File: config.mk
export PLATFORM = asap7
export DESIGN_NAME = prog_buffer_flat
export DESIGN_NICKNAME = d
export VERILOG_FILES = /design/src/rtl/cpu_pkg.sv /design/src/rtl/prog_buffer_if.sv /design/src/rtl/prog_buffer_mem.sv /design/src/rtl/prog_buffer.sv /design/src/flat_wrapper.sv
export SDC_FILE = /design/constraint.sdc
export NUM_CORES = 1
export LEC_CHECK = 0
export BUFFER_PORTS_ARGS = -buffer_cell BUFx2_ASAP7_75t_R
export CORE_ASPECT_RATIO = 1.1
export CORE_MARGIN = 1.5
export CORE_UTILIZATION = 40
export CORNER = WC
export CTS_CLUSTER_DIAMETER = 25
export DETAILED_ROUTE_END_ITERATION = 16
export GPL_TIMING_DRIVEN = 1
export SYNTH_ARGS = -nofsm -noshare
export SYNTH_HDL_FRONTEND = slang
export SYNTH_HIERARCHICAL = 1
export SYNTH_MINIMUM_KEEP_SIZE = 0
export SYNTH_SLANG_ARGS = --single-unit
File: constraint.sdc
# times in ps, capacitances in fF
create_clock -name CPU_Clk -period 1080 [get_ports CPU_Clk]
set_clock_uncertainty 20 [all_clocks]
set_input_delay 216 -clock CPU_Clk [delete_from_list [all_inputs] [get_ports CPU_Clk]]
set_output_delay 216 -clock CPU_Clk [all_outputs]
set_load 2 [all_outputs]
File: src/rtl/cpu_pkg.sv
`default_nettype none
// ============================================================================
// cpu_pkg
// Shared CPU-side constants: default word width, default program depth and
// the occupancy threshold helper used by the program-load buffer.
// Revision: 1.0
// ============================================================================
package cpu_pkg;

  localparam int CPU_DATA_W     = 8;
  localparam int CPU_PROG_DEPTH = 32;

  // Default almost-full threshold: leave one eighth of the storage as headroom
  // so the loader has time to back off (32 -> 28).
  function automatic int cpu_af_level(input int depth);
    return depth - (depth / 8);
  endfunction

endpackage
`default_nettype wire

File: src/rtl/prog_buffer_if.sv
`default_nettype none
// ============================================================================
// prog_buffer_if
// Loader/CPU-side signal bundle of the program buffer. The master modport is
// the loader + fetch side, the slave modport is the buffer itself.
// Revision: 1.0
// ============================================================================
interface prog_buffer_if #(
  parameter int DATA_W = 8,
  parameter int AW     = 5
);

  logic              Clear;
  logic              WR;
  logic [DATA_W-1:0] data_in;
  logic              RD;
  logic              Lock;
  logic [AW-1:0]     PC;
  logic [DATA_W-1:0] data_out;
  logic [DATA_W-1:0] data_pc;
  logic [AW:0]       count;
  logic              full;
  logic              empty;
  logic              almost_full;
  logic              overflow;
  logic              underflow;

  modport master (
    output Clear, WR, data_in, RD, Lock, PC,
    input  data_out, data_pc, count, full, empty, almost_full, overflow, underflow
  );

  modport slave (
    input  Clear, WR, data_in, RD, Lock, PC,
    output data_out, data_pc, count, full, empty, almost_full, overflow, underflow
  );

endinterface
`default_nettype wire

File: src/rtl/prog_buffer_mem.sv
`default_nettype none
// ============================================================================
// prog_buffer_mem
// DEPTH x DATA_W register array with one write port and two combinational
// read ports (FIFO head and CPU PC). Cleared to zero by the async reset.
// Revision: 1.0
// ============================================================================
module prog_buffer_mem #(
  parameter int DATA_W = 8,
  parameter int DEPTH  = 32,
  parameter int AW     = $clog2(DEPTH)
) (
  input  wire logic              CPU_Clk,
  input  wire logic              Reset_n,
  input  wire logic              we_i,
  input  wire logic [AW-1:0]     waddr_i,
  input  wire logic [DATA_W-1:0] wdata_i,
  input  wire logic [AW-1:0]     head_addr_i,
  output      logic [DATA_W-1:0] head_data_o,
  input  wire logic [AW-1:0]     pc_addr_i,
  output      logic [DATA_W-1:0] pc_data_o
);

  logic [DATA_W-1:0] mem_q [DEPTH];

  // Storage: every word cleared on reset so no stale image survives it.
  always_ff @(posedge CPU_Clk or negedge Reset_n) begin
    if (!Reset_n) begin
      for (int i = 0; i < DEPTH; i++) begin
        mem_q[i] <= '0;
      end
    end else if (we_i) begin
      mem_q[waddr_i] <= wdata_i;
    end
  end

  assign head_data_o = mem_q[head_addr_i];
  assign pc_data_o   = mem_q[pc_addr_i];

endmodule
`default_nettype wire

File: src/rtl/prog_buffer.sv
`default_nettype none
// ============================================================================
// prog_buffer
// Circular first-word-fall-through program-load FIFO with occupancy count,
// sticky overflow/underflow flags, synchronous flush, almost-full threshold
// and a PC-indexed random-access read port for instruction fetch.
// Revision: 1.0
// ============================================================================
module prog_buffer
  import cpu_pkg::*;
#(
  parameter int DATA_W   = CPU_DATA_W,
  parameter int DEPTH    = CPU_PROG_DEPTH,
  parameter int AF_LEVEL = cpu_af_level(CPU_PROG_DEPTH),
  localparam int AW      = $clog2(DEPTH)
) (
  input  wire logic     CPU_Clk,
  input  wire logic     Reset_n,
  prog_buffer_if.slave  bus
);

  localparam logic [AW:0] FULL_CNT = (AW+1)'(DEPTH);
  localparam logic [AW:0] AF_CNT   = (AW+1)'(AF_LEVEL);

  logic [AW-1:0] wr_ptr_q, wr_ptr_d;
  logic [AW-1:0] rd_ptr_q, rd_ptr_d;
  logic [AW:0]   count_q, count_d;
  logic          overflow_q, overflow_d;
  logic          underflow_q, underflow_d;

  logic full, empty, wr_ok, rd_ok, mem_we;

  assign full   = (count_q == FULL_CNT);
  assign empty  = (count_q == '0);
  // Acceptance is decided on the pre-edge occupancy only: a full buffer never
  // takes a write even if a pop happens in the same cycle, and vice versa.
  assign wr_ok  = bus.WR & ~full;
  assign rd_ok  = bus.RD & ~empty & ~bus.Lock;
  // Flush wins over a simultaneous push, so storage is left alone then.
  assign mem_we = wr_ok & ~bus.Clear;

  // Next-state for pointers, occupancy and sticky flags.
  always_comb begin
    wr_ptr_d    = wr_ptr_q;
    rd_ptr_d    = rd_ptr_q;
    count_d     = count_q;
    overflow_d  = overflow_q;
    underflow_d = underflow_q;
    if (bus.Clear) begin
      wr_ptr_d    = '0;
      rd_ptr_d    = '0;
      count_d     = '0;
      overflow_d  = 1'b0;
      underflow_d = 1'b0;
    end else begin
      if (wr_ok) wr_ptr_d = wr_ptr_q + 1'b1;
      if (rd_ok) rd_ptr_d = rd_ptr_q + 1'b1;
      case ({wr_ok, rd_ok})
        2'b10:   count_d = count_q + 1'b1;
        2'b01:   count_d = count_q - 1'b1;
        default: count_d = count_q;
      endcase
      overflow_d  = overflow_q  | (bus.WR & full);
      underflow_d = underflow_q | (bus.RD & empty & ~bus.Lock);
    end
  end

  // Control state register.
  always_ff @(posedge CPU_Clk or negedge Reset_n) begin
    if (!Reset_n) begin
      wr_ptr_q    <= '0;
      rd_ptr_q    <= '0;
      count_q     <= '0;
      overflow_q  <= 1'b0;
      underflow_q <= 1'b0;
    end else begin
      wr_ptr_q    <= wr_ptr_d;
      rd_ptr_q    <= rd_ptr_d;
      count_q     <= count_d;
      overflow_q  <= overflow_d;
      underflow_q <= underflow_d;
    end
  end

  prog_buffer_mem #(
    .DATA_W (DATA_W),
    .DEPTH  (DEPTH),
    .AW     (AW)
  ) u_mem (
    .CPU_Clk     (CPU_Clk),
    .Reset_n     (Reset_n),
    .we_i        (mem_we),
    .waddr_i     (wr_ptr_q),
    .wdata_i     (bus.data_in),
    .head_addr_i (rd_ptr_q),
    .head_data_o (bus.data_out),
    .pc_addr_i   (bus.PC),
    .pc_data_o   (bus.data_pc)
  );

  assign bus.count       = count_q;
  assign bus.full        = full;
  assign bus.empty       = empty;
  assign bus.almost_full = (count_q >= AF_CNT);
  assign bus.overflow    = overflow_q;
  assign bus.underflow   = underflow_q;

endmodule
`default_nettype wire

File: src/flat_wrapper.sv
// flat-port wrapper written by rule: the top's interface ports become plain ports
module prog_buffer_flat import cpu_pkg::*;
#(
  parameter int DATA_W   = CPU_DATA_W,
  parameter int DEPTH    = CPU_PROG_DEPTH,
  parameter int AF_LEVEL = cpu_af_level(CPU_PROG_DEPTH),
  localparam int AW      = $clog2(DEPTH)
)
  (CPU_Clk, Reset_n, bus_Clear, bus_WR, bus_data_in, bus_RD, bus_Lock, bus_PC, bus_data_out, bus_data_pc, bus_count, bus_full, bus_empty, bus_almost_full, bus_overflow, bus_underflow);
  prog_buffer_if #(.DATA_W(DATA_W), .AW((5))) bus_i ();
  input  wire logic CPU_Clk;
  input  wire logic Reset_n;
  input wire logic [$bits(bus_i.Clear)-1:0] bus_Clear;
  input wire logic [$bits(bus_i.WR)-1:0] bus_WR;
  input wire logic [$bits(bus_i.data_in)-1:0] bus_data_in;
  input wire logic [$bits(bus_i.RD)-1:0] bus_RD;
  input wire logic [$bits(bus_i.Lock)-1:0] bus_Lock;
  input wire logic [$bits(bus_i.PC)-1:0] bus_PC;
  output wire logic [$bits(bus_i.data_out)-1:0] bus_data_out;
  output wire logic [$bits(bus_i.data_pc)-1:0] bus_data_pc;
  output wire logic [$bits(bus_i.count)-1:0] bus_count;
  output wire logic [$bits(bus_i.full)-1:0] bus_full;
  output wire logic [$bits(bus_i.empty)-1:0] bus_empty;
  output wire logic [$bits(bus_i.almost_full)-1:0] bus_almost_full;
  output wire logic [$bits(bus_i.overflow)-1:0] bus_overflow;
  output wire logic [$bits(bus_i.underflow)-1:0] bus_underflow;
  assign bus_i.Clear = bus_Clear;
  assign bus_i.WR = bus_WR;
  assign bus_i.data_in = bus_data_in;
  assign bus_i.RD = bus_RD;
  assign bus_i.Lock = bus_Lock;
  assign bus_i.PC = bus_PC;
  assign bus_data_out = bus_i.data_out;
  assign bus_data_pc = bus_i.data_pc;
  assign bus_count = bus_i.count;
  assign bus_full = bus_i.full;
  assign bus_empty = bus_i.empty;
  assign bus_almost_full = bus_i.almost_full;
  assign bus_overflow = bus_i.overflow;
  assign bus_underflow = bus_i.underflow;
  prog_buffer #(.DATA_W(DATA_W), .DEPTH(DEPTH), .AF_LEVEL(AF_LEVEL)) u_core (.CPU_Clk(CPU_Clk), .Reset_n(Reset_n), .bus(bus_i));
endmodule
==> results of run 1 <==
[stage by stage]
step                      instances  area, um^2  power (mW)  setup slack, ps  hold WS (ps)
after floorplan                2177         263       0.394              318          80.3
after global placement         2285         262       0.433              165          82.7
after detailed placement       2285         262       0.435              160          82.4
after CTS                      2316         270       0.628             50.6          81.2
after global routing           2316         270       0.646             19.1          74.5
final                          2316         270       0.628             39.1          75.2
[synthesized netlist by cell type, types with 4 or more instances]
cell,count,share of area
AO33x2,20,0.012
OA21x2,155,0.063
BUFx3,28,0.0097
AND2x2,28,0.0097
AO21x1,169,0.059
AND4x1,5,0.0020
OR3x1,73,0.025
OR2x2,10,0.0035
DFFASRHQNx1,274,0.41
NOR2x1,79,0.027
AO221x1,14,0.0081
XNOR2x2,7,0.0045
BUFx2,126,0.037
AND3x1,62,0.022
BUFx6f,4,0.0023
OR4x1,31,0.013
OA211x2,234,0.11
NAND2x1,391,0.14
INVx1,165,0.029
[routing by layer]
layer	up-vias	wire length, um	track usage
M2	11347	2590	0.249
M5	3	115	0.0136
M3	1351	3320	0.202
M1	6692	-	-
M4	85	734	0.0173
M6	0	3	0
M7	-	0	0
[sequential cells by signal, indices dropped and copies added (netlist names)]
register / count
u_core/u_mem/mem_q: 256
u_core/bus.count: 6
u_core/rd_ptr_q: 5
u_core/wr_ptr_q: 5
u_core/bus.overflow: 1
u_core/bus.underflow: 1
[layout by cell type (no fill, tap or decap), types with 2 or more instances in the layout]
master / synthesis / layout
AO221x1: 14 / 14
AOI22x1: 2 / 2
AND5x1: 3 / 3
OR5x1: 2 / 2
BUFx3: 28 / 4
AND2x2: 28 / 28
BUFx6f: 4 / 4
NOR2x1: 79 / 79
BUFx8: 0 / 13
OA21x2: 155 / 155
OA211x2: 234 / 234
OR3x1: 73 / 73
AOI21x1: 3 / 3
OR4x1: 31 / 31
AND4x1: 5 / 5
INVx2: 3 / 3
BUFx2: 126 / 65
INVx4: 0 / 2
AO33x2: 20 / 20
NAND2x1: 391 / 391
DFFASRHQNx1: 274 / 274
TIEHIx1: 2 / 274
AND3x1: 62 / 62
AO21x1: 169 / 169
INVx1: 165 / 164
XNOR2x2: 7 / 7
BUFx16f: 0 / 15
OAI21x1: 3 / 3
BUFx5: 0 / 5
AO32x1: 2 / 2
OR2x2: 10 / 10
[worst max path at each step]
stage	start	endpoint	slack (ps)	cells after the start
after floorplan	bus_PC[0]	bus_data_pc[4]	318	7
after global placement	bus_PC[2]	bus_data_pc[4]	165	8
after detailed placement	bus_PC[2]	bus_data_pc[5]	160	8
after CTS	u_core/rd_ptr_q[2]	bus_data_out[3]	51	7
after global routing	u_core/rd_ptr_q[2]	bus_data_out[3]	19	7
final	u_core/rd_ptr_q[2]	bus_data_out[1]	39	7
[kinds of logic (layout without fill, tap and decap cells)]
kind of cell               Yosys count  after routing  share of synthesized area
other                                2            274                   0.000348
adders and majority gates            1              1                   0.000812
xor gates and xnor gates             7              7                    0.00447
and+or+nand+nor                    686            686                      0.243
DFF                                274            274                      0.413
AOI/OAI and AO/OA                  604            604                      0.257
buffers and inverters              331            278                     0.0819
[final cells by class]
class | count | area (um^2)
Clock buffer | 29 | 7.09
Clock inverter | 2 | 0.467
Fill cell | 3105 | 349
Inverter | 169 | 7.51
Multi-Input combinational cell | 1298 | 127
Sequential cell | 274 | 104
Tap cell | 192 | 5.60
Tie cell | 274 | 12.0
Timing Repair Buffer | 78 | 6.46
[worst reg2reg max path, stage by stage, from the launching register on]
cell	delay (ps)
DFFASRHQNx1	127
AND5x2	80
AOI21x1	54
AND2x2	58
AND3x1	135
NAND2x1	128
NAND2x1	50
OA21x2	39
[power groups by stage]
stage	Sequential, mW	Clock [mW]	Combinational (mW)
after floorplan	0.239	0	0.156
after global placement	0.243	0	0.190
after global routing	0.241	0.203	0.202
after detailed placement	0.243	0	0.191
after CTS	0.240	0.196	0.192
final	0.240	0.195	0.193
==> flow_metrics.env, run 1 <==
export IMPL_yosysUniqueCellTypes=35
export IMPL_drive_gt1_frac=0.268
export IMPL_ys_warn_count=34
export IMPL_grt_max_degree=88
export IMPL_post_route_drc_count=0
export IMPL_switching_share=0.339
export IMPL_r2r_end="u_core/u_mem/mem_q[75]"
export IMPL_slew_violations=0
export IMPL_syn_area_um2=251
export IMPL_wl_per_cell_um=2.92
export IMPL_start_kind="flop"
export IMPL_ctsResizeCount=0
export IMPL_first_global_vias=16131
export IMPL_powerDensity_nw_per_um2=2330
export IMPL_hold_violations=0
export IMPL_vias_per_cell=8.41
export IMPL_crit_family="simple AND/OR/NAND/NOR gates"
export IMPL_cpPeakStageDelay_ps=140
export IMPL_grt_pass1_wl_um=9900
export IMPL_combPwrFrac=0.308
export IMPL_root_buffer="BUFx8"
export IMPL_cts_setup_buffers=0
export IMPL_clkPwrFrac=0.310
export IMPL_clock_sinks=274
export IMPL_clk_pin_slew_ps=22
export IMPL_grt_overflow_total=0
export IMPL_cts_buffers_inserted=18
export IMPL_arrival_ps=805
export IMPL_r2r_start="u_core/bus.count[3]"
export IMPL_syn_area_per_cell_um2=0.132
export IMPL_r2r_cells=7
export IMPL_synth_cells=1905
export IMPL_nNetsFinal=2133
export IMPL_synth_seq_cells=274
export IMPL_endpoint_kind="output pin"
export IMPL_start_util=0.406
export IMPL_vias=19478
export IMPL_p_leak_nw=2760
export IMPL_wl_um=6770
export IMPL_syn2layout_area_growth_pct=7.33
export IMPL_place_port_buffers=45
export IMPL_path_cells="INVx1 -> BUFx2 -> NOR2x1 -> OA211x2 -> OR4x1 -> AO221x1 -> BUFx2"
export IMPL_worst_slew_pin_slew_ps=273
export IMPL_fin_setup_tns_ps=0
export IMPL_dr_pass1_iters=4
export IMPL_cts_hold_buf=0
export IMPL_die_w_um=26.9
export IMPL_max_freq_mhz=961
export IMPL_p_seq_frac=0.382
export IMPL_die_area_um2=788
export IMPL_grt_setup_unrepaired="false"
export IMPL_finalSetupViolCount=0
export IMPL_cap_viol_max_count=0
export IMPL_cts_tree="done"
export IMPL_internal_power_mw=0.412
export IMPL_die_h_um=29.3
export IMPL_insertion_delay_ps=132
export IMPL_clockBufferDepth=3
export IMPL_gp_congestion=0.621
export IMPL_hp_class="in -> async"
export IMPL_dp_hpwl_um=4530
export IMPL_crit_type="reg -> out"
export IMPL_rows=96
export IMPL_path_buf_inv=3
export IMPL_synth_seq_area_share=0.413
export IMPL_rrSetupSlack_ps=347
export IMPL_htreeDepth=1
export IMPL_status="finished, final reports clean"
export IMPL_n_antenna_cell=0
export IMPL_power_switching_mw=0.213
export IMPL_synth_top_flop_cell="DFFASRHQNx1"
export IMPL_worst_ep_required_time_ps=844
export IMPL_slew_headroom=0.147
export IMPL_drt_iter0_drc=721
export IMPL_period_minus_slack_ps=1041
export IMPL_ir_drop_mv=1.08
export IMPL_ios=46
export IMPL_crit_slowest_cell="NOR2x1"
export IMPL_drtAntennaViolNets=0
export IMPL_period_share=0.964
export IMPL_crit_fanout=36
export IMPL_core_um2=619
export IMPL_groute_usage_overall=0.0990
export IMPL_final_util=0.436
export IMPL_synth_async_sr_flop_share=1.00
export IMPL_critPathMostFrequentCell="BUFx2"
Note: power is estimated with default switching activity, not from simulation.
==> inputs of run 2 (changes only) <==
GPL_TIMING_DRIVEN = 0   (was 1)
==> run 2 against run 1 <==
Flip-flop and latch count did not move. Wire length grew 20%. Via count increased by 5.8%. Sequential power is essentially flat. Worst hold slack got worse by 2.3 ps. Core utilization increased by 1.8 points. First-iteration DRC count fell by 32%.
==> flow_metrics.env, run 2 (synthesized netlist as in run 1, its figures left out) <==
export IMPL_max_freq_mhz=1040
export IMPL_final_util=0.454
export IMPL_drtAntennaViolNets=0
export IMPL_path_buf_inv=4
export IMPL_path_cells="INVx1 -> BUFx2 -> NOR2x1 -> BUFx2 -> OA211x2 -> OR4x1 -> AO221x1 -> BUFx2"
export IMPL_gp_congestion=0.645
export IMPL_dr_pass1_iters=5
export IMPL_place_ws_ps=190
export IMPL_drive_gt1_frac=0.310
export IMPL_status="finished, final reports clean"
export IMPL_syn2layout_area_growth_pct=11.7
export IMPL_worst_slack_ps=120
export IMPL_dp_hpwl_um=6080
export IMPL_drt_iter0_drc=490
export IMPL_groute_usage_overall=0.119
export IMPL_p_leak_nw=3010
export IMPL_die_w_um=26.9
export IMPL_wl_per_cell_um=3.32
export IMPL_rrSetupSlack_ps=397
export IMPL_critPathMostFrequentCell="BUFx2"
export IMPL_ios=46
export IMPL_wl_um=8120
export IMPL_grt_overflow_total=0
export IMPL_cap_viol_max_count=0
export IMPL_cts_buffers_inserted=18
export IMPL_instances_no_fill=2446
export IMPL_worst_slew_pin_slew_ps=180
export IMPL_ir_drop_mv=1.07
export IMPL_first_global_vias=17345
export IMPL_crit_family="buffers and inverters"
export IMPL_clockBufferDepth=3
export IMPL_final_common_cell="NAND2x1"
export IMPL_vias_per_cell=8.43
export IMPL_grt_max_degree=68
export IMPL_crit_slowest_cell="DFFASRHQNx1"
export IMPL_grt_pass1_wl_um=11400
export IMPL_die_h_um=29.3
export IMPL_arrival_ps=724
export IMPL_hold_violations=0
export IMPL_clock_sinks=274
export IMPL_place_inst=2415
export IMPL_rows=96
export IMPL_place_port_buffers=42
export IMPL_largest_reg_flops=256
export IMPL_htreeDepth=1
export IMPL_finish_instance_area_um2=281
export IMPL_slew_violations=0
export IMPL_slew_headroom=0.436
export IMPL_die_area_um2=788
export IMPL_grt_setup_unrepaired="false"
export IMPL_core_um2=619
export IMPL_vias=20615
export IMPL_start_kind="flop"
export IMPL_finalSetupViolCount=0
export IMPL_cts_setup_buffers=0
export IMPL_worst_ep_required_time_ps=844
export IMPL_root_buffer="BUFx8"
export IMPL_postPlaceCellArea_um2=274
export IMPL_post_route_drc_count=0
export IMPL_clk_pin_slew_ps=23
export IMPL_ctsResizeCount=0
export IMPL_max_flop_register="u_core/u_mem/mem_q"
export IMPL_cpPeakStageDelay_ps=110
export IMPL_endpoint_kind="output pin"
export IMPL_start_util=0.406
export IMPL_powerDensity_nw_per_um2=2260
export IMPL_crit_type="reg -> out"
export IMPL_hp_class="in -> async"
export IMPL_layout_common_cells="NAND2x1, DFFASRHQNx1, TIEHIx1"
export IMPL_period_minus_slack_ps=960
export IMPL_crit_fanout=10
export IMPL_cts_hold_buf=0
export IMPL_period_share=0.889
export IMPL_totalPowerFinal_mw=0.634
export IMPL_n_antenna_cell=0
export IMPL_cts_tree="done"
export IMPL_nNetsFinal=2263
export IMPL_insertion_delay_ps=134
[run 2: layer usage]
metal	part of all wire	up-vias	wire length, um	track usage
M4	0.13	141	1040	0.0348
M1	-	6952	-	-
M2	0.35	11864	2840	0.272
M7	0	-	0	0
M6	0.00025	0	2	0
M3	0.49	1655	4020	0.249
M5	0.026	3	214	0.0222
[run 2: power by group]
group          switching, mW  internal, mW  leakage [nW]  total [mW]
clock network         0.0924        0.0953           145       0.188
registers             0.0223         0.215           689       0.238
logic                  0.110        0.0960          2180       0.208
total                  0.225         0.407          3010       0.634
[run 2: path summary, 6_finish.rpt]
| kind | cells after the start | startpoint | to |
|---|---|---|---|
| setup / recovery | 8 | u_core/rd_ptr_q[0] | bus_data_out[4] |
| hold / removal | 1 | Reset_n | u_core/u_mem/mem_q[253] |
| setup reg to reg | 10 | u_core/bus.count[1] | u_core/u_mem/mem_q[101] |
| hold reg to reg | 2 | u_core/u_mem/mem_q[29] | u_core/u_mem/mem_q[29] |
| max in group asynchronous | 3 | Reset_n | u_core/u_mem/mem_q[96] |
| min in group CPU_Clk | 2 | u_core/u_mem/mem_q[29] | u_core/u_mem/mem_q[29] |
[run 2: metrics by stage]
stage               setup TNS (ps)  hold WS, ps
floorplan                        0         80.3
global placement            -12517         82.8
detailed placement               0         82.9
CTS                              0         71.1
global route                     0         69.6
finish                           0         72.9
[run 2: cell type report]
class	count	area, um^2
Inverter	169	7.46
Sequential cell	274	104
Multi-Input combinational cell	1298	127
Tap cell	192	5.60
Fill cell	3229	338
Clock buffer	22	5.96
Timing Repair Buffer	46	4.80
Tie cell	274	12.0
Clock inverter	9	1.15
Buffer	162	13.1
[run 2: worst reg2reg max path, delay by kind of cell, from the launching register on]
family                 cells  stage delay, ps
AOI/OAI and AO/OA          2              89
buffers and inverters      3             135
DFF                        1             122
and+or+nand+nor            5             276
==> inputs of run 3 (changes only) <==
ABC_AREA = 1   (was unset)
==> run 3 against run 2 <==
Global-route usage decreased by 0.47 points. Final area up 18%. Largest cell class unchanged. Wire length rose by 10%. First-iteration DRC count shrank 17%. Via count rose by 8.4%. Synthesized cell count rose by 26%. Sequential power decreased by 26%. Largest power group is now combinational logic. Worst hold slack better by 4.8 ps. Critical endpoint is now bus_data_out[7]. Clock power up 2%. Critical path depth grew 4. Synthesized area rose by 19%.
==> flow_metrics.env, run 3 <==
export IMPL_synth_async_sr_flop_share=1.00
export IMPL_status="finished, final reports clean"
export IMPL_vias=22340
export IMPL_crit_type="reg -> out"
export IMPL_path_cells="INVx1 -> BUFx12f -> INVx5 -> BUFx12f -> BUFx12f -> NAND2x1 -> AOI21x1 -> OAI21x1 -> AOI21x1 -> OAI21x1 -> NAND2x2 -> BUFx2"
export IMPL_cts_buffers_inserted=19
export IMPL_place_port_buffers=39
export IMPL_worst_ep_required_time_ps=844
export IMPL_grt_overflow_total=0
export IMPL_slew_headroom=0.473
export IMPL_place_ws_ps=298
export IMPL_post_route_drc_count=0
export IMPL_ios=46
export IMPL_synth_cells=2392
export IMPL_drtAntennaViolNets=0
export IMPL_hold_violations=0
export IMPL_drt_iter0_drc=405
export IMPL_start_kind="flop"
export IMPL_clock_sinks=274
export IMPL_syn_area_per_cell_um2=0.125
export IMPL_die_area_um2=923
export IMPL_synth_top_area_cell="DFFASRHQNx1"
export IMPL_clk_pin_slew_ps=23
export IMPL_yosys_top_cells_area="DFFASRHQNx1, NAND2x1, AOI21x1"
export IMPL_grt_max_degree=65
export IMPL_period_share=0.793
export IMPL_core_um2=739
export IMPL_worst_slack_ps=223
export IMPL_instances_no_fill=3002
export IMPL_synth_seq_area_share=0.346
export IMPL_syn_area_um2=300
export IMPL_first_global_vias=19600
export IMPL_place_inst=2970
export IMPL_max_flop_register="u_core/u_mem/mem_q"
export IMPL_hp_class="in -> async"
export IMPL_layout_common_cells="NAND2x1, NOR2x1, AOI21x1"
export IMPL_n_antenna_cell=0
export IMPL_grt_pass1_wl_um=12700
export IMPL_totalPowerFinal_mw=0.620
export IMPL_largest_reg_flops=256
export IMPL_cpPeakStageDelay_ps=105
export IMPL_insertion_delay_ps=132
export IMPL_cts_hold_buf=0
export IMPL_arrival_ps=621
export IMPL_drive_gt1_frac=0.149
export IMPL_finalSetupViolCount=0
export IMPL_synth_most_common_cell="NAND2x1"
export IMPL_cap_viol_max_count=0
export IMPL_nNetsFinal=2748
export IMPL_max_freq_mhz=1170
export IMPL_root_buffer="BUFx8"
export IMPL_ir_drop_mv=1.08
export IMPL_die_w_um=29.1
export IMPL_worst_slew_pin_slew_ps=169
export IMPL_period_minus_slack_ps=857
export IMPL_ctsResizeCount=0
export IMPL_p_leak_nw=3690
export IMPL_ys_warn_count=34
export IMPL_vias_per_cell=7.44
export IMPL_grt_setup_unrepaired="false"
export IMPL_cts_setup_buffers=0
export IMPL_htreeDepth=1
export IMPL_synth_seq_cells=274
export IMPL_synth_top_flop_cell="DFFASRHQNx1"
export IMPL_gp_congestion=0.653
export IMPL_synth_top_area_frac=0.346
export IMPL_clockBufferDepth=3
export IMPL_synth_common_cells="NAND2x1, NOR2x1, AOI21x1"
export IMPL_start_util=0.406
export IMPL_crit_slowest_cell="DFFASRHQNx1"
export IMPL_wl_um=8960
export IMPL_die_h_um=31.7
export IMPL_yosysUniqueCellTypes=36
export IMPL_dr_pass1_iters=4
export IMPL_cts_tree="done"
export IMPL_endpoint_kind="output pin"
export IMPL_syn2layout_area_growth_pct=10.5
export IMPL_dp_hpwl_um=6870
export IMPL_critPathMostFrequentCell="BUFx12f"
export IMPL_rows=105
export IMPL_powerDensity_nw_per_um2=1870
export IMPL_groute_usage_overall=0.114
export IMPL_final_common_cell="NAND2x1"
export IMPL_holdWs_ps=77.7
export IMPL_wl_per_cell_um=2.98
export IMPL_crit_fanout=10
export IMPL_slew_violations=0
==> run 3: final cells by class <==
type                    instances  area (um^2)
inverters                     298         13.4
multi-input cells            1650          164
clock buffers                  24         6.23
tie cells                     274         12.0
clock inverters                 8         1.09
well taps                     263         7.67
repair buffers                 43         4.69
flip-flops and latches        274          104
fillers                      4022          408
plain buffers                 168         18.6
==> run 3: final timing paths <==
path,from,end,slack (ps),cells after the start
hold / removal,Reset_n,u_core/u_mem/mem_q[28],78,1
min in group CPU_Clk,u_core/u_mem/mem_q[51],u_core/u_mem/mem_q[51],89,2
setup reg to reg,u_core/bus.count[0],u_core/u_mem/mem_q[6],436,10
setup / recovery,u_core/rd_ptr_q[0],bus_data_out[7],223,12
hold reg to reg,u_core/u_mem/mem_q[51],u_core/u_mem/mem_q[51],89,2
max in group asynchronous,Reset_n,u_core/u_mem/mem_q[219],730,3
==> run 3: cells by family (layout without fill, tap and decap cells) <==
logic type	after synthesis	count (layout)	share of synthesized area
AOI/OAI and AO/OA	771	771	0.276
buffers and inverters	466	541	0.107
other	2	274	0.000292
and+or+nand+nor	871	871	0.266
DFF	274	274	0.346
adders and majority gates	1	1	0.000681
xor gates and xnor gates	7	7	0.00374
==> run 3: critical path: cells and delay by family (launching register included) <==
kind,cells,cell delay (ps)
buffers and inverters,6,207
AOI/OAI and AO/OA,4,112
DFF,1,105
and+or+nand+nor,2,41
==> run 3: report_power, final <==
group / switching (mW) / total (mW) / internal (mW)
clock network: 0.0933 / 0.192 / 0.0984
registers: 0.0103 / 0.177 / 0.167
logic: 0.161 / 0.251 / 0.0874
total: 0.264 / 0.620 / 0.352
==> run 3: metal layers <==
layer  vias to the layer above  wire length, um  global-route usage  part of all wire
M7                           -               14             0.00157            0.0016
M4                         133              825              0.0269             0.092
M3                        1309             4750               0.255              0.53
M5                           6              262              0.0221             0.029
M6                           4                7            0.000331           0.00078
M1                        7915                -                   -                 -
M2                       12973             3100               0.245              0.35
==> run 3: stage by stage <==
stage / setup TNS (ps) / instance area, um^2 / utilization
detailed placement: 0 / 324 / 0.438
floorplan: 0 / 312 / -
global placement: -10833 / 322 / 0.436
global route: 0 / 332 / 0.448
CTS: 0 / 332 / 0.448
finish: 0 / 332 / 0.448
